**src/rtl/fifo_uart_pkg.sv**
```systemverilog
// Shared definitions for the FIFO-fed UART transmitter: state encoding,
// line idle level and a frame-length helper.
package fifo_uart_pkg;

  // State codes (3 bits).
  localparam logic [2:0] IDLE   = 3'd0;
  localparam logic [2:0] FETCH  = 3'd1;
  localparam logic [2:0] LOAD   = 3'd2;
  localparam logic [2:0] START  = 3'd3;
  localparam logic [2:0] DATA   = 3'd4;
  localparam logic [2:0] PARITY = 3'd5;
  localparam logic [2:0] STOP   = 3'd6;

  typedef enum logic [2:0] {
    ST_IDLE   = IDLE,
    ST_FETCH  = FETCH,
    ST_LOAD   = LOAD,
    ST_START  = START,
    ST_DATA   = DATA,
    ST_PARITY = PARITY,
    ST_STOP   = STOP
  } state_e;

  // Level driven on the serial line whenever no frame is in flight.
  localparam logic TX_IDLE_LEVEL = 1'b1;

  // Serial bits in one frame: start + data + optional parity + stop bits.
  function automatic int frame_bits(input int width, input int parity_en,
                                    input int stop_bits);
    return 1 + width + parity_en + stop_bits;
  endfunction

endpackage

```
**src/rtl/fifo_uart_tx_baud.sv**
```systemverilog
// Baud tick generator: free-running counter that wraps explicitly at
// CLKS_PER_BIT-1 and restarts from zero whenever clear is asserted, so every
// FSM state begins with a full bit period.
module baud_tick_gen
  #(parameter int CLKS_PER_BIT = 16)
  (
    input  logic clock,
    input  logic resetn,
    input  logic clear,
    output logic tick
  );

  localparam int CW = (CLKS_PER_BIT > 1) ? $clog2(CLKS_PER_BIT) : 1;
  localparam logic [CW-1:0] LAST = CW'(CLKS_PER_BIT - 1);

  logic [CW-1:0] cnt_q, cnt_d;

  // Next count: restart on clear or at the terminal count, else advance.
  always_comb begin
    cnt_d = cnt_q + 1'b1;
    if (clear || (cnt_q == LAST)) begin
      cnt_d = '0;
    end
  end

  // Counter register.
  always_ff @(posedge clock or negedge resetn) begin
    if (!resetn) begin
      cnt_q <= '0;
    end else begin
      cnt_q <= cnt_d;
    end
  end

  // Tick is decoded from the registered count only.
  assign tick = (cnt_q == LAST);

endmodule

```
**src/rtl/fifo_uart_tx.sv**
```systemverilog
// FIFO-fed UART transmitter. Pops one word per frame through the FIFO read
// handshake and shifts it out LSB first with optional parity and 1 or 2 stop
// bits. All outputs are decoded from registered state.
//
// state  | meaning
// IDLE   | line high, waiting for tx_enable and a non-empty FIFO
// FETCH  | one-cycle read strobe to the FIFO
// LOAD   | capture FIFO word (and parity) into the shift register
// START  | start bit, line low for one bit period
// DATA   | data bits, LSB first
// PARITY | parity bit (only when PARITY_EN=1)
// STOP   | stop bit(s), frame_done on the very last cycle
module fifo_uart_tx
  import fifo_uart_pkg::*;
  #(
    parameter int WIDTH        = 8,
    parameter int CLKS_PER_BIT = 16,
    parameter int PARITY_EN    = 0,
    parameter int PARITY_ODD   = 0,
    parameter int STOP_BITS    = 1
  )
  (
    input  logic             clock,
    input  logic             resetn,
    input  logic             tx_enable,
    input  logic             fifo_empty,
    input  logic [WIDTH-1:0] fifo_data_out,
    output logic             fifo_read_enb,
    output logic             tx,
    output logic             busy,
    output logic             frame_done
  );

  localparam int BW = $clog2(WIDTH + 1);
  localparam logic [BW-1:0] LAST_DATA = BW'(WIDTH - 1);
  localparam logic [BW-1:0] LAST_STOP = BW'(STOP_BITS - 1);
  localparam logic          USE_PAR   = (PARITY_EN != 0);
  localparam logic          ODD_PAR   = (PARITY_ODD != 0);

  state_e           state_q, state_d;
  logic [WIDTH-1:0] shift_q, shift_d;
  logic [BW-1:0]    bit_cnt_q, bit_cnt_d;
  logic             parity_q, parity_d;
  logic             tick;
  logic             baud_clear;

  // Every state change restarts the bit-period counter.
  assign baud_clear = (state_d != state_q);

  baud_tick_gen #(.CLKS_PER_BIT(CLKS_PER_BIT)) u_baud (
    .clock  (clock),
    .resetn (resetn),
    .clear  (baud_clear),
    .tick   (tick)
  );

  // Next-state logic; fifo_data_out is only looked at in LOAD so a floating
  // FIFO bus can never leak onto the line.
  always_comb begin
    state_d   = state_q;
    shift_d   = shift_q;
    bit_cnt_d = bit_cnt_q;
    parity_d  = parity_q;
    case (state_q)
      ST_IDLE: begin
        if (tx_enable && !fifo_empty) begin
          state_d = ST_FETCH;
        end
      end
      ST_FETCH: begin
        state_d = ST_LOAD;
      end
      ST_LOAD: begin
        shift_d   = fifo_data_out;
        parity_d  = USE_PAR ? ((^fifo_data_out) ^ ODD_PAR) : 1'b0;
        bit_cnt_d = '0;
        state_d   = ST_START;
      end
      ST_START: begin
        if (tick) begin
          state_d = ST_DATA;
        end
      end
      ST_DATA: begin
        if (tick) begin
          shift_d = shift_q >> 1;
          if (bit_cnt_q == LAST_DATA) begin
            bit_cnt_d = '0;
            state_d   = USE_PAR ? ST_PARITY : ST_STOP;
          end else begin
            bit_cnt_d = bit_cnt_q + 1'b1;
          end
        end
      end
      ST_PARITY: begin
        if (tick) begin
          bit_cnt_d = '0;
          state_d   = ST_STOP;
        end
      end
      ST_STOP: begin
        if (tick) begin
          if (bit_cnt_q == LAST_STOP) begin
            bit_cnt_d = '0;
            state_d   = ST_IDLE;
          end else begin
            bit_cnt_d = bit_cnt_q + 1'b1;
          end
        end
      end
      default: begin
        state_d = ST_IDLE;
      end
    endcase
  end

  // State and datapath registers; reset abandons any frame in flight.
  always_ff @(posedge clock or negedge resetn) begin
    if (!resetn) begin
      state_q   <= ST_IDLE;
      shift_q   <= '0;
      bit_cnt_q <= '0;
      parity_q  <= 1'b0;
    end else begin
      state_q   <= state_d;
      shift_q   <= shift_d;
      bit_cnt_q <= bit_cnt_d;
      parity_q  <= parity_d;
    end
  end

  // Serial line level decoded from the registered state.
  always_comb begin
    tx = TX_IDLE_LEVEL;
    case (state_q)
      ST_START:  tx = ~TX_IDLE_LEVEL;
      ST_DATA:   tx = shift_q[0];
      ST_PARITY: tx = parity_q;
      default:   tx = TX_IDLE_LEVEL;
    endcase
  end

  assign busy          = (state_q != ST_IDLE);
  assign fifo_read_enb = (state_q == ST_FETCH);
  assign frame_done    = (state_q == ST_STOP) && tick && (bit_cnt_q == LAST_STOP);

endmodule

```
**config.mk**
```make
export PLATFORM = asap7
export DESIGN_NAME = fifo_uart_tx
export DESIGN_NICKNAME = d
export VERILOG_FILES = /design/src/rtl/fifo_uart_pkg.sv /design/src/rtl/fifo_uart_tx_baud.sv /design/src/rtl/fifo_uart_tx.sv
export SDC_FILE = /design/constraint.sdc
export NUM_CORES = 1
export LEC_CHECK = 0
export BUFFER_PORTS_ARGS = -buffer_cell BUFx2_ASAP7_75t_R
export CAP_MARGIN = 20
export CORE_ASPECT_RATIO = 1.1
export CORE_MARGIN = 1
export CORE_UTILIZATION = 30
export CORNER = WC
export CTS_BUF_LIST = BUFx8_ASAP7_75t_R BUFx16f_ASAP7_75t_R
export CTS_CLUSTER_SIZE = 28
export DETAILED_ROUTE_END_ITERATION = 8
export HOLD_SLACK_MARGIN = 15.0
export SLEW_MARGIN = 15
export SYNTH_ARGS = -nofsm -noshare
export SYNTH_HDL_FRONTEND = slang
export SYNTH_HIERARCHICAL = 1
export SYNTH_MINIMUM_KEEP_SIZE = 0
export SYNTH_SLANG_ARGS = --single-unit
```
**constraint.sdc**
```tcl
# times in ps, capacitances in fF
create_clock -name clock -period 630 [get_ports clock]
set_input_delay 126 -clock clock [delete_from_list [all_inputs] [get_ports clock]]
set_output_delay 126 -clock clock [all_outputs]
set_load 1 [all_outputs]
```
==> After elaboration in Yosys (flattened, before gate mapping) <==
Cells that the tools add are included.
{ "word_totals": {"reg_bits": 19, "latchBits": 0, "mem_bits_rw": 0, "romBits": 0, "in_bits": 12, "out_inout_bits": 4, "word_cells": 49, "n_memories": 0} }
{ "op_classes": {"add_sub_neg": 2, "n_mul": 0, "div": 0, "magnitude_cmp": 0, "eq_ne": 12, "shift": 0, "mux": 18, "bitwise": 0, "n_reduce_logical": 13} }
{ "ops": {"columns": ["op", "count"], "rows": [
  ["two-way mux 4 bit", 6],
  ["two-way mux 3 bit", 7],
  ["one-hot mux 3 bit (7 select lines)", 1],
  ["one-hot mux 4 bit (4 select lines)", 1],
  ["one-hot mux 8 bit (2 select lines)", 1],
  ["== test 3 bit, second input constant", 3],
  ["adder 4 x 1 -> 4 bit, second input constant", 2],
  ["two-way mux 8 bit", 1],
  ["== test 3 x 2 -> 1 bit, second input constant", 2],
  ["inequality test 2 bit, second input constant", 3],
  ["== test 4 x 3 -> 1 bit, second input constant", 1],
  ["== test 4 bit, second input constant", 1],
  ["logical NOT 4 bit", 1],
  ["AND reduction 4 bit", 1],
  ["nonzero test 4 bit", 1],
  ["== test 3 x 1 -> 1 bit, second input constant", 1],
  ["logical AND 1 bit", 3],
  ["logical NOT 3 bit", 1],
  ["inequality test 3 bit", 1],
  ["nonzero test 3 bit", 1],
  ["one-hot mux 1 bit (2 select lines)", 1],
  ["AND reduction 2 bit", 1],
  ["nonzero test 2 bit", 1],
  ["OR reduction 2 bit", 1],
  ["other kinds (2)", 2]
]} }

==> Logic depth before layout (Yosys ltp) <==
Gate-level depths: netlist (run 1).
{ "logic_depth": {"ltp_word": 7, "ltp_mapped": 11, "mapped_depth_nobuf": 9} }

==> Hierarchy <==
The synthesis (run 1) kept the hierarchy.
{ "by_module_without_submodules": {"columns": ["module", "n_inst", "cells_per_inst", "area_each_um2", "seq_area_each_um2"], "rows": [
  ["fifo_uart_tx", 1, 113, 15.207, 5.686],
  ["baud_tick_gen", 1, 17, 2.916, 1.516]
]} }

==> Worst setup path after synthesis (run 1) <==
OpenSTA, ideal clock, no wires.
{ "synth_timing": {"path_kind": "reg-to-reg", "from": "reg u_baud.cnt_q[0]", "to": "reg u_baud.cnt_q[2]", "setup_ps": 35.0, "arrival_ps": 507.1, "t_required_ps": 595.0, "slack_ps": 87.9, "stages_incl_launch_ff": 12, "n_path_buf": 2, "synth_period_minus_slack_ps": 542.1, "cell_sequence": "DFFASRHQNx1 -> OR3x1 -> NOR2x1 -> BUFx6f -> AND5x2 -> NAND2x1 -> AO221x1 -> BUFx6f -> AO21x1 -> AND3x2 -> INVx1 -> AND3x2"} }
{ "synth_between": {"elab_chain_cells": 6, "word_cells_on_any_way": 10, "cone_classes": "add/sub (1); eq/ne (2); mux (6); reduce/logical (1)"} }
{ "synth_lines": {"columns": ["element", "line_no", "rtl"], "rows": [
  ["start, declared", "fifo_uart_tx_baud.sv:16", "logic [CW-1:0] cnt_q, cnt_d;"],
  ["start signal, assigned", "fifo_uart_tx_baud.sv:31", "cnt_q <= cnt_d;"],
  ["== test 4 bit (*)", "fifo_uart_tx_baud.sv:36", "assign tick = (cnt_q == LAST);"],
  ["net tick", "fifo_uart_tx.sv:44", "logic tick;"],
  ["two-way mux 3 bit, on equally long branches", null, null],
  ["one-hot mux 3 bit (7 select lines) (*)", "fifo_uart_tx.sv:64", "case (state_q)"],
  ["net state_d[1]", "fifo_uart_tx.sv:40", "state_e state_q, state_d;"],
  ["inequality test 3 bit (*)", "fifo_uart_tx.sv:48", "assign baud_clear = (state_d != state_q);"],
  ["net baud_clear", "fifo_uart_tx.sv:45", "logic baud_clear;"],
  ["logical OR 1 bit (*)", "fifo_uart_tx_baud.sv:21", "if (clear || (cnt_q == LAST)) begin"],
  ["two-way mux 4 bit (*)", "fifo_uart_tx_baud.sv:21", null],
  ["net u_baud.cnt_d[2]", "fifo_uart_tx_baud.sv:16", null]
]} }
Mark *: on every way through the listed nets, which the timed path passes. The rest lies on a longest branch.
A chain may end at the register's enable or synchronous reset.

==> Worst setup path after layout (run 1) <==
{ "layout_timing": {"from": "reg u_baud.cnt_q[2]", "to": "out frame_done"} }
{ "layout_between": {"elab_chain_cells": 3} }
{ "layout_lines": {"columns": ["element", "line_no", "rtl"], "rows": [
  ["== test 4 bit", "fifo_uart_tx_baud.sv:36", null],
  ["net tick", "fifo_uart_tx.sv:44", null],
  ["logical AND 1 bit (2 in series)", "fifo_uart_tx.sv:145", "assign frame_done = (state_q == ST_STOP) && tick && (bit_cnt_q == LAST_STOP);"],
  ["end, declared", "fifo_uart_tx.sv:31", "output logic frame_done"]
]} }
The timed path passes the listed nets, and every way through them passes these cells.

==> results by group, run 1 <==
Detailed routing
  • Post-route DRC violation count: 0
  • DR WL M3: 177 microns
  • Routed len/inst: 1.52 microns
  • Detail Route Antenna Nets: 0
  • Final wirelength: 333 microns
  • M4 wire length: 21 microns
  • M2 WL: 124 microns
  • Average vias per placed instance: 5.84
  • DR iter-0 viols: 18
  • Drt pass-1 iters: 3
  • Via Count: 1,280

Logic synthesis
  • Flops & latches, synth: 19
  • Post-synthesis sequential area ratio: 0.397
  • Cells after Synth: 130
  • Warnings, synthesis: 33
  • Synthesized area per cell: 0.139 sq um
  • Cell Area, Synth: 18.1 sq um
  • Yosys cell types: 33

Floorplanning
  • Starting Density: 0.315
  • I/O pins: 16
  • Die Wd: 9.41 microns
  • Total die area: 95.5 sq um
  • Height of the die: 10.2 microns
  • Area of the core: 57.5 sq um
  • # rows: 29

Clock tree
  • Cts hold-fix bufs: 0
  • Clk slew on worst S/H paths: 22 ps
  • CTS tree: done
  • Worst skew pair latency: 63 ps
  • CTS buffer count: 3
  • PostCTS Resize Cnt: 0
  • CTS root buf: BUFx8
  • Post-CTS Setup Inserts: 0
  • Max Root-Sink Buffers: 2
  • H-tree lvl count: 1
  • Clk sinks: 19

Setup path
  • CP Launch Type: register
  • R2R setup slack: 66 ps
  • CP endpoint kind: output port
  • Crit. Startpoint: u_baud/cnt_q[2]$_DFF_PN0_
  • Reg2reg end: u_baud/cnt_q[2]$_DFF_PN0_
  • R2R cell count: 9
  • Worst path arrival time: 472 ps
  • FF-to-FF Start: u_baud/cnt_q[2]$_DFF_PN0_
  • Kind of critical path: register to output port
  • CP Data Required Time: 504 ps
  • Crit-path max FO: 9

Cells and area
  • Layout cell share with drive strength beyond 1: 0.335
  • Most frequent cells in the layout: DFFASRHQNx1, TIEHIx1, BUFx2
  • Area growth from synthesis to layout: 18.3%
  • Layout Nets: 174
  • # fillers: 284
  • Antenna diodes: 0
  • Design area: 21.4 sq um

Power and ir drop
  • Pwr Density: 6350 mW/mm^2
  • P_leak: 211 nW
  • VDD IR max: 1.37 mV

Flow run
  • Max-cap violations: 0

Worst hold path
  • Worst min path class: input port to async pin

Timing
  • Final hold violation count: 0
  • Unrepaired setup endpoints after global routing: false
  • Slew headroom: 0.393
  • Final setup violation count: 0
  • Final Max Tran Viols: 0
  • Crit path time final: 598 ps
  • Setup TNS: 0 ps
  • Fmax: 1670 MHz
  • Worst-Margin Slew: 194 ps
  • Fin crit share: 0.949
  • Layout Skew: 2.04 ps

Placement
  • IO buf count: 15
  • Placer Congestion: 0.548
  • Placed cell area: 20.9 sq um
  • Post-DP HPWL: 258 microns

Global route
  • Vias in the first global route: 1,198
  • Grt total ovfl: 0
  • Largest net degree at the start of global routing: 20
  • Gr usage total: 0.0449
  • First-pass GRT wire length: 539 microns

Status
  • Outcome: completed
-- cells by family (layout without fill, tap and decap cells) --
logic type      Yosys count  in the layout  synth area share
flops                    19             19             0.397
xor+xnor                  1              1           0.00965
compound gates           38             38             0.242
buf+inv                  24             38            0.0998
other cells               2             19           0.00483
simple gates             46             46             0.246
-- sequential cells by signal, indices dropped and copies added (netlist names) --
signal	cells
shift_q	8
u_baud/cnt_q	4
bit_cnt_q	4
state_q	3
-- final cells by class --
| type | instances | area (sq um) | area share |
|---|---|---|---|
| multi-input cells | 85 | 9.03 | 0.421 |
| tie cells | 19 | 0.831 | 0.0388 |
| clock inverters | 1 | 0.0437 | 0.00204 |
| flip-flops and latches | 19 | 7.20 | 0.336 |
| repair buffers | 19 | 1.39 | 0.0646 |
| well taps | 58 | 1.69 | 0.0789 |
| clock buffers | 3 | 0.525 | 0.0245 |
| inverters | 15 | 0.729 | 0.0340 |
-- worst max-delay path: stages, from the launching register on --
cell	delay, ps
DFFASRHQNx1	119
OR3x1	62
NOR2x1	61
AND5x2	80
AND4x2	55
BUFx2	30
-- worst max path at each step --
stage               depth (start not counted)                   endpoint  slack (ps)
floorplan                                  11  u_baud/cnt_q[2]$_DFF_PN0_          88
global placement                            9  u_baud/cnt_q[2]$_DFF_PN0_          89
detailed placement                          9  u_baud/cnt_q[2]$_DFF_PN0_          69
CTS                                         5                 frame_done          31
global route                                5                 frame_done          23
finish                                      5                 frame_done          32
-- stage by stage --
step,utilization,power [mW],std cells,hold slack [ps],setup slack [ps]
floorplan,-,0.104,147,79.1,87.9
global placement,0.363,0.112,215,81.6,88.8
detailed placement,0.363,0.114,215,83.3,69.2
CTS,0.373,0.136,219,79.7,31.5
global route,0.373,0.141,219,81.4,23.3
finish,0.373,0.136,219,78.6,31.9
-- cell usage after synthesis --
cell	n	area share
INVx2	5	0.016
AOI21x1	7	0.045
AOI211x1	1	0.0097
OR2x2	1	0.0048
DFFASRHQNx1	19	0.40
AND2x2	6	0.029
OA211x2	9	0.058
AND4x1	3	0.017
AO221x1	1	0.0080
OAI21x1	5	0.032
BUFx2	2	0.0080
NOR2x1	7	0.034
INVx1	10	0.024
OA21x2	3	0.017
OA31x2	1	0.012
BUFx3	1	0.0048
AND5x1	1	0.0064
AO32x1	1	0.0064
AND3x2	3	0.017
AND5x2	1	0.016
AND4x2	1	0.0064
NAND2x1	9	0.043
BUFx4f	1	0.0064
OR2x4	1	0.0064
AO22x1	1	0.0072
OAI22x1	1	0.0080
OR3x1	5	0.024
XOR2x1	1	0.0097
AND3x1	7	0.034
TIEHIx1	2	0.0048
NOR2x2	1	0.0080
AO21x1	8	0.039
BUFx6f	5	0.040
-- power breakdown --
part	internal (mW)	switching [mW]	leakage, nW
Sequential	0.0400	0.00861	45.1
Clock	0.0129	0.00914	10.3
Combinational	0.0317	0.0336	156
-- layer usage --
| layer | global-route usage | share of wire | up-vias |
|---|---|---|---|
| M1 | - | - | 488 |
| M4 | 0.0147 | 0.063 | 14 |
| M7 | 0 | 0 | - |
| M2 | 0.0883 | 0.37 | 722 |
| M6 | 0 | 0 | 0 |
| M3 | 0.0982 | 0.53 | 56 |
| M5 | 0.0160 | 0.030 | 0 |
Note: power is estimated with default switching activity, not from simulation.
==> inputs of run 2 (changes only) <==
--- a/config.mk
+++ b/config.mk
@@ -14,10 +14,9 @@
 export CTS_BUF_LIST = BUFx8_ASAP7_75t_R BUFx16f_ASAP7_75t_R
 export CTS_CLUSTER_SIZE = 28
 export DETAILED_ROUTE_END_ITERATION = 8
+export GPL_ROUTABILITY_DRIVEN = 0
 export HOLD_SLACK_MARGIN = 15.0
 export SLEW_MARGIN = 15
 export SYNTH_ARGS = -nofsm -noshare
 export SYNTH_HDL_FRONTEND = slang
-export SYNTH_HIERARCHICAL = 1
-export SYNTH_MINIMUM_KEEP_SIZE = 0
 export SYNTH_SLANG_ARGS = --single-unit
==> run 2 against run 1 <==
Synthesized cell count is 10% higher. Global-route usage up 0.12 points. Cell area is 9.4% higher. Clock-buffer cell count is the same. Register-to-register slack better by 84 ps. Total power up 12%. Area after synthesis up 9.7%. Critical path type unchanged. Highest routed layer unchanged.
==> results by group, run 2 <==
Status
  • Outcome: completed

Cells and area
  • Area growth from synthesis to layout: 18.0%
  • Largest Register: shift_q
  • Layout Nets: 184 (+5.7%)
  • Max FFs per register: 8 (unchanged)
  • Antenna diodes: 0 (unchanged)
  • Layout cell share with drive strength beyond 1: 0.275 (-0.0605)
  • Final core utilization: 0.363 (-0.00998)
  • Design area: 23.4 sq um (+9.4%)
  • Most frequent cells in the layout: INVx1, DFFASRHQNx1, TIEHIx1, BUFx2, OR4x1
  • Largest registers: shift_q: 8 flops, bit_cnt_q: 4 flops, u_baud.cnt_q: 4 flops
  • Post-Layout Cell Count: 233 (+6.4%)

Timing
  • Unrepaired setup endpoints after global routing: false
  • Crit path time final: 569 ps (-29.2 ps)
  • Final Max Tran Viols: 0 (unchanged)
  • Fmax: 1760 MHz (+5.1%)
  • Worst-Margin Slew: 159 ps (-35.0 ps)
  • Hold Slack: 80.1 ps (+1.47 ps)
  • Slew headroom: 0.502 (+0.109)
  • Fin crit share: 0.903 (-0.0463)
  • Final hold violation count: 0 (unchanged)
  • Layout Skew: 2.09 ps (+0.0510 ps)
  • Setup TNS: 0 ps (unchanged)
  • Slack of the critical path: 61.1 ps (+29.2 ps)
  • Final setup violation count: 0 (unchanged)

Floorplanning
  • Total die area: 103 sq um (+7.7%)
  • Starting Density: 0.307 (-0.00769)
  • Area of the core: 64.6 sq um (+12%)
  • # rows: 31 (+6.9%)
  • Die Wd: 9.76 microns (+3.7%)
  • I/O pins: 16 (unchanged)
  • Height of the die: 10.5 microns (+3.8%)

Clock tree
  • CTS buffer count: 3 (unchanged)
  • Clk sinks: 19 (unchanged)
  • Worst skew pair latency: 63 ps (about the same)
  • Cts hold-fix bufs: 0 (unchanged)
  • CTS tree: done
  • Clk slew on worst S/H paths: 22 ps (about the same)
  • Max Root-Sink Buffers: 2 (unchanged)
  • PostCTS Resize Cnt: 0 (unchanged)
  • H-tree lvl count: 1 (unchanged)
  • CTS root buf: BUFx8
  • Post-CTS Setup Inserts: 0 (unchanged)

Logic synthesis
  • Synth Flop Type: DFFASRHQNx1
  • Post-synth ARST share: 1.00 (unchanged)
  • Leading area contributor after synthesis: DFFASRHQNx1
  • Flops & latches, synth: 19 (unchanged)
  • Post-synthesis sequential area ratio: 0.362 (-0.0350)
  • Warnings, synthesis: 1 (-97%)
  • Most frequent cell after synthesis: DFFASRHQNx1
  • Synth cell count leaders: DFFASRHQNx1, INVx1, BUFx2, OR4x1
  • Cells taking the most area after synthesis: DFFASRHQNx1, AO31x2, AO221x1
  • Post-synth top area share: 0.362 (-0.0350)
  • Cell Area, Synth: 19.9 sq um (+9.7%)
  • Yosys cell types: 25 (-24%)
  • Cells after Synth: 143 (+10%)
  • Synthesized area per cell: 0.139 sq um (-0.31%)

Placement
  • Post-DP HPWL: 270 microns (+4.7%)
  • Placed cell area: 22.9 sq um (+9.6%)
  • IO buf count: 15 (unchanged)
  • Setup slack at placement: 130 ps (+60.7 ps)
  • Placed cell count: 229 (+6.5%)

Detailed routing
  • DR iter-0 viols: 47 (+29)
  • Final wirelength: 384 microns (+15%)
  • Average vias per placed instance: 6.23 (+6.5%)
  • Post-route DRC violation count: 0 (unchanged)
  • Drt pass-1 iters: 3 (unchanged)
  • Detail Route Antenna Nets: 0 (unchanged)
  • Via Count: 1,451 (+13%)
  • Routed len/inst: 1.65 microns (+8.4%)

Setup path
  • Kind of critical path: register to output port
  • CP max stage cell: DFFASRHQNx1
  • Max incr delay on CP: 126 ps (+7 ps)
  • CP endpoint kind: output port
  • Crit-path max FO: 12 (+3)
  • Crit-path cells: OR4x1 -> INVx1 -> AND3x1 -> BUFx2
  • Worst path arrival time: 443 ps (-29 ps)
  • CP Launch Type: register
  • CP Data Required Time: 504 ps (about the same)

Global route
  • First-pass GRT wire length: 613 microns (+14%)
  • Gr usage total: 0.0461 (+0.00118)
  • Grt total ovfl: 0 (unchanged)
  • Largest net degree at the start of global routing: 20 (unchanged)
  • Vias in the first global route: 1,316 (+9.8%)

Power and ir drop
  • Switch share: 0.413 (+0.0357)
  • Pwr Density: 6530 mW/mm^2 (+2.8%)
  • Comb pwr share: 0.519 (+0.038)
  • Seq pwr share: 0.337 (-0.020)
  • Switching power: 0.0632 mW (+23%)
  • P_leak: 210 nW (-0.46%)
  • VDD IR max: 1.53 mV (+12%)
  • Pint: 0.0896 mW (+6.0%)
  • Overall power: 0.153 mW (+12%)
  • Clock power share: 0.143 (-0.019)

Flow run
  • Max-cap violations: 0 (unchanged)

Worst hold path
  • Worst min path class: input port to async pin
==> run 2: cell count changes after synthesis, sizes merged, moves of 5 or more <==
cell   delta
AO31      +7
INV       +5
OA21      +6
OA211     -8
OR4      +10
NAND2     -6
AO221     +8
BUF       +5
==> run 2: power by group through the flow <==
stage | sequential, mW | combinational, mW | clock (mW)
2_1_floorplan | 0.0490 | 0.0743 | 0
3_5_place_dp | 0.0522 | 0.0793 | 0
3_3_place_gp | 0.0518 | 0.0798 | 0
4_1_cts | 0.0516 | 0.0797 | 0.0226
5_1_grt | 0.0525 | 0.0840 | 0.0234
6_report | 0.0516 | 0.0794 | 0.0220
==> run 2: cells by family (layout without fill, tap and decap cells) <==
| group | Yosys count | in the layout | synth area share |
|---|---|---|---|
| AO/OA/AOI/OAI | 49 | 49 | 0.341 |
| other | 1 | 19 | 0.00220 |
| flip-flops | 19 | 19 | 0.362 |
| AND/OR/NAND/NOR | 39 | 39 | 0.187 |
| XOR/XNOR | 1 | 1 | 0.00807 |
| buffers and inverters | 34 | 44 | 0.0990 |
==> run 2: final cells by class <==
type / count / area, sq um
Sequential cell: 19 / 7.20
Clock inverter: 1 / 0.0437
Clock buffer: 3 / 0.525
Inverter: 20 / 0.904
Multi-Input combinational cell: 89 / 10.7
Tie cell: 19 / 0.831
Timing Repair Buffer: 20 / 1.47
Tap cell: 62 / 1.81
Fill cell: 327 / 41.2
==> run 2: worst max-delay path, delay by kind of cell (launching register included) <==
family,cells,cell delay [ps]
buffers and inverters,2,83
DFF,1,126
and+or+nand+nor,2,168
==> run 2: worst paths after layout <==
path                                                   to                 startpoint  cells after the start  slack (ps)
min in group clock                 shift_q[7]$_DFFE_PN0P_     shift_q[7]$_DFFE_PN0P_                      1          83
worst max-delay path                           frame_done  u_baud.cnt_q[0]$_DFF_PN0_                      4          61
worst min register to register     shift_q[7]$_DFFE_PN0P_     shift_q[7]$_DFFE_PN0P_                      1          83
max in group asynchronous       u_baud.cnt_q[1]$_DFF_PN0_                     resetn                      1         518
worst max register to register     shift_q[0]$_DFFE_PN0P_  u_baud.cnt_q[0]$_DFF_PN0_                      4         149
worst min-delay path               shift_q[4]$_DFFE_PN0P_                     resetn                      1          80
==> run 2: metal layers <==
layer / up-vias / global-route usage / wire [microns]
M1: 565 / - / -
M2: 818 / 0.103 / 157
M3: 56 / 0.0924 / 193
M4: 12 / 0.0132 / 22
M5: 0 / 0.0162 / 11
M6: 0 / 0 / 0
M7: - / 0 / 0
==> inputs of run 3 (changes only) <==
--- a/config.mk
+++ b/config.mk
@@ -9,7 +9,7 @@
 export CAP_MARGIN = 20
 export CORE_ASPECT_RATIO = 1.1
 export CORE_MARGIN = 1
-export CORE_UTILIZATION = 30
+export CORE_UTILIZATION = 25
 export CORNER = WC
 export CTS_BUF_LIST = BUFx8_ASAP7_75t_R BUFx16f_ASAP7_75t_R
 export CTS_CLUSTER_SIZE = 28
==> run 3 against run 2 <==
Sequential cell count is the same. Critical path depth is the same. Combinational power grew 1%. Core utilization shrank 5.8 points. Total power shrank 0.51%. Highest routed layer unchanged. Fmax grew 1.2%. Largest power group unchanged. Worst hold slack lost 0.20 ps. Clock power is essentially flat. Clock-buffer cell count is the same. First-iteration DRC count shrank 23%. Sequential power shrank 3%.
==> results by group, run 3 (synthesized netlist as in run 2, its figures left out) <==
Status
  • Outcome: completed

Setup path
  • Crit-path max FO: 12 (unchanged)
  • CP Launch Type: register
  • CP endpoint kind: output port
  • Worst path arrival time: 436 ps (-7 ps)
  • FF-to-FF Start: u_baud.cnt_q[0]$_DFF_PN0_
  • CP Data Required Time: 504 ps (about the same)
  • Reg2reg end: shift_q[6]$_DFFE_PN0P_
  • Kind of critical path: register to output port
  • R2R setup slack: 155 ps (+5 ps)
  • R2R cell count: 4 (unchanged)

Detailed routing
  • DR iter-0 viols: 36 (-23%)
  • Via Count: 1,465 (+0.96%)
  • Detail Route Antenna Nets: 0 (unchanged)
  • Post-route DRC violation count: 0 (unchanged)
  • Drt pass-1 iters: 2 (-1)
  • DR WL M3: 196 microns (+1.6%)
  • Final wirelength: 378 microns (-1.6%)
  • Routed len/inst: 1.59 microns (-3.6%)
  • M2 WL: 141 microns (-10%)
  • Average vias per placed instance: 6.16 (-1.2%)
  • Max Used Layer: M5
  • M4 wire length: 30 microns (+36%)

Clock tree
  • H-tree lvl count: 1 (unchanged)
  • CTS root buf: BUFx8
  • Clk sinks: 19 (unchanged)
  • Clk slew on worst S/H paths: 23 ps (about the same)
  • Cts hold-fix bufs: 0 (unchanged)
  • Max Root-Sink Buffers: 2 (unchanged)
  • PostCTS Resize Cnt: 0 (unchanged)
  • CTS tree: done
  • CTS buffer count: 3 (unchanged)
  • Worst skew pair latency: 63 ps (about the same)
  • Post-CTS Setup Inserts: 0 (unchanged)

Global route
  • Grt total ovfl: 0 (unchanged)
  • Gr usage total: 0.0401 (-0.00601)
  • Largest net degree at the start of global routing: 26 (+30%)
  • First-pass GRT wire length: 615 microns (+0.33%)
  • Vias in the first global route: 1,312 (-0.30%)

Timing
  • Final hold violation count: 0 (unchanged)
  • Worst-Margin Slew: 140 ps (-18.8 ps)
  • Fin crit share: 0.892 (-0.0108)
  • Layout Skew: 3.14 ps (+1.05 ps)
  • Slew headroom: 0.561 (+0.0589)
  • Crit path time final: 562 ps (-6.82 ps)
  • Fmax: 1780 MHz (+1.2%)
  • Slack of the critical path: 67.9 ps (+6.82 ps)
  • Final setup violation count: 0 (unchanged)
  • Unrepaired setup endpoints after global routing: false
  • Final Max Tran Viols: 0 (unchanged)
  • Setup TNS: 0 ps (unchanged)

Placement
  • IO buf count: 15 (unchanged)
  • Setup slack at placement: 135 ps (+5.53 ps)
  • Placed cell area: 23.0 sq um (+0.38%)
  • Post-DP HPWL: 274 microns (+1.3%)

Cells and area
  • Max FFs per register: 8 (unchanged)
  • Largest Register: shift_q
  • Layout Nets: 183 (-0.54%)
  • Final core utilization: 0.304 (-0.0584)
  • Largest registers: shift_q: 8 flops, bit_cnt_q: 4 flops, u_baud.cnt_q: 4 flops
  • # fillers: 369 (+13%)
  • Most frequent cells in the layout: INVx1, DFFASRHQNx1, TIEHIx1, BUFx2, OR4x1
  • Layout cell share with drive strength beyond 1: 0.271 (-0.00427)
  • Area growth from synthesis to layout: 18.4%
  • Antenna diodes: 0 (unchanged)
  • Design area: 23.5 sq um (+0.37%)

Power and ir drop
  • Clock power share: 0.144 (about the same)
  • Switching power: 0.0630 mW (-0.27%)
  • VDD IR max: 1.66 mV (+8.7%)
  • Pwr Density: 6470 mW/mm^2 (-0.88%)
  • Comb pwr share: 0.527 (+0.008)
  • Pint: 0.0890 mW (-0.68%)
  • P_leak: 209 nW (-0.95%)
  • Switch share: 0.414 (+0.00102)
  • Seq pwr share: 0.328 (-0.009)

Flow run
  • Max-cap violations: 0 (unchanged)

Floorplanning
  • Area of the core: 77.3 sq um (+20%)
  • Starting Density: 0.257 (-0.0505)
  • Die Wd: 10.5 microns (+7.6%)
  • Height of the die: 11.4 microns (+7.7%)
  • I/O pins: 16 (unchanged)
  • Total die area: 119 sq um (+16%)
  • # rows: 34 (+9.7%)

Worst hold path
  • Worst min path class: input port to async pin
run 3: per-layer routing:
metal  track usage  up-vias
M4          0.0129       11
M2          0.0918      804
M6               0        0
M5         0.00939        0
M3          0.0804       87
M1               -      563
M7               0        -
run 3: power by group through the flow:
stage                     logic (mW)  registers, mW  clock network, mW
after floorplan               0.0743         0.0490                  0
after global placement        0.0804         0.0501                  0
after detailed placement      0.0805         0.0506                  0
after CTS                     0.0808         0.0500             0.0223
after global routing          0.0851         0.0508             0.0231
final                         0.0803         0.0500             0.0220
run 3: how the worst max path moves through the flow:
stage	slack, ps	endpoint	start	cells past startpoint
after floorplan	187	frame_done	u_baud.cnt_q[0]$_DFF_PN0_	4
after global placement	142	frame_done	u_baud.cnt_q[0]$_DFF_PN0_	4
after detailed placement	135	frame_done	u_baud.cnt_q[0]$_DFF_PN0_	4
after CTS	67	frame_done	u_baud.cnt_q[0]$_DFF_PN0_	4
after global routing	51	frame_done	u_baud.cnt_q[0]$_DFF_PN0_	4
final	68	frame_done	u_baud.cnt_q[0]$_DFF_PN0_	4
run 3: critical path, stage by stage (launching register included):
cell and delay [ps]:
DFFASRHQNx1 124, OR4x1 118, INVx1 54, AND3x1 47
BUFx2 28
run 3: final cells by class:
| type | count | area (sq um) | share of cell area |
|---|---|---|---|
| clock inverter | 1 | 0.0437 | 0.00186 |
| clock buffer | 3 | 0.525 | 0.0223 |
| multi-input combinational | 89 | 10.7 | 0.453 |
| tie | 19 | 0.831 | 0.0353 |
| tap | 68 | 1.98 | 0.0843 |
| timing repair buffer | 19 | 1.39 | 0.0589 |
| sequential | 19 | 7.20 | 0.306 |
| inverter | 20 | 0.904 | 0.0384 |
run 3: through the flow:
| stage | std cells | power (mW) | hold slack, ps |
|---|---|---|---|
| finish | 238 | 0.152 | 79.9 |
| global route | 238 | 0.159 | 85.5 |
| CTS | 238 | 0.153 | 82.4 |
| detailed placement | 234 | 0.131 | 82.2 |
| global placement | 234 | 0.130 | 81.5 |
| floorplan | 161 | 0.123 | 79.0 |
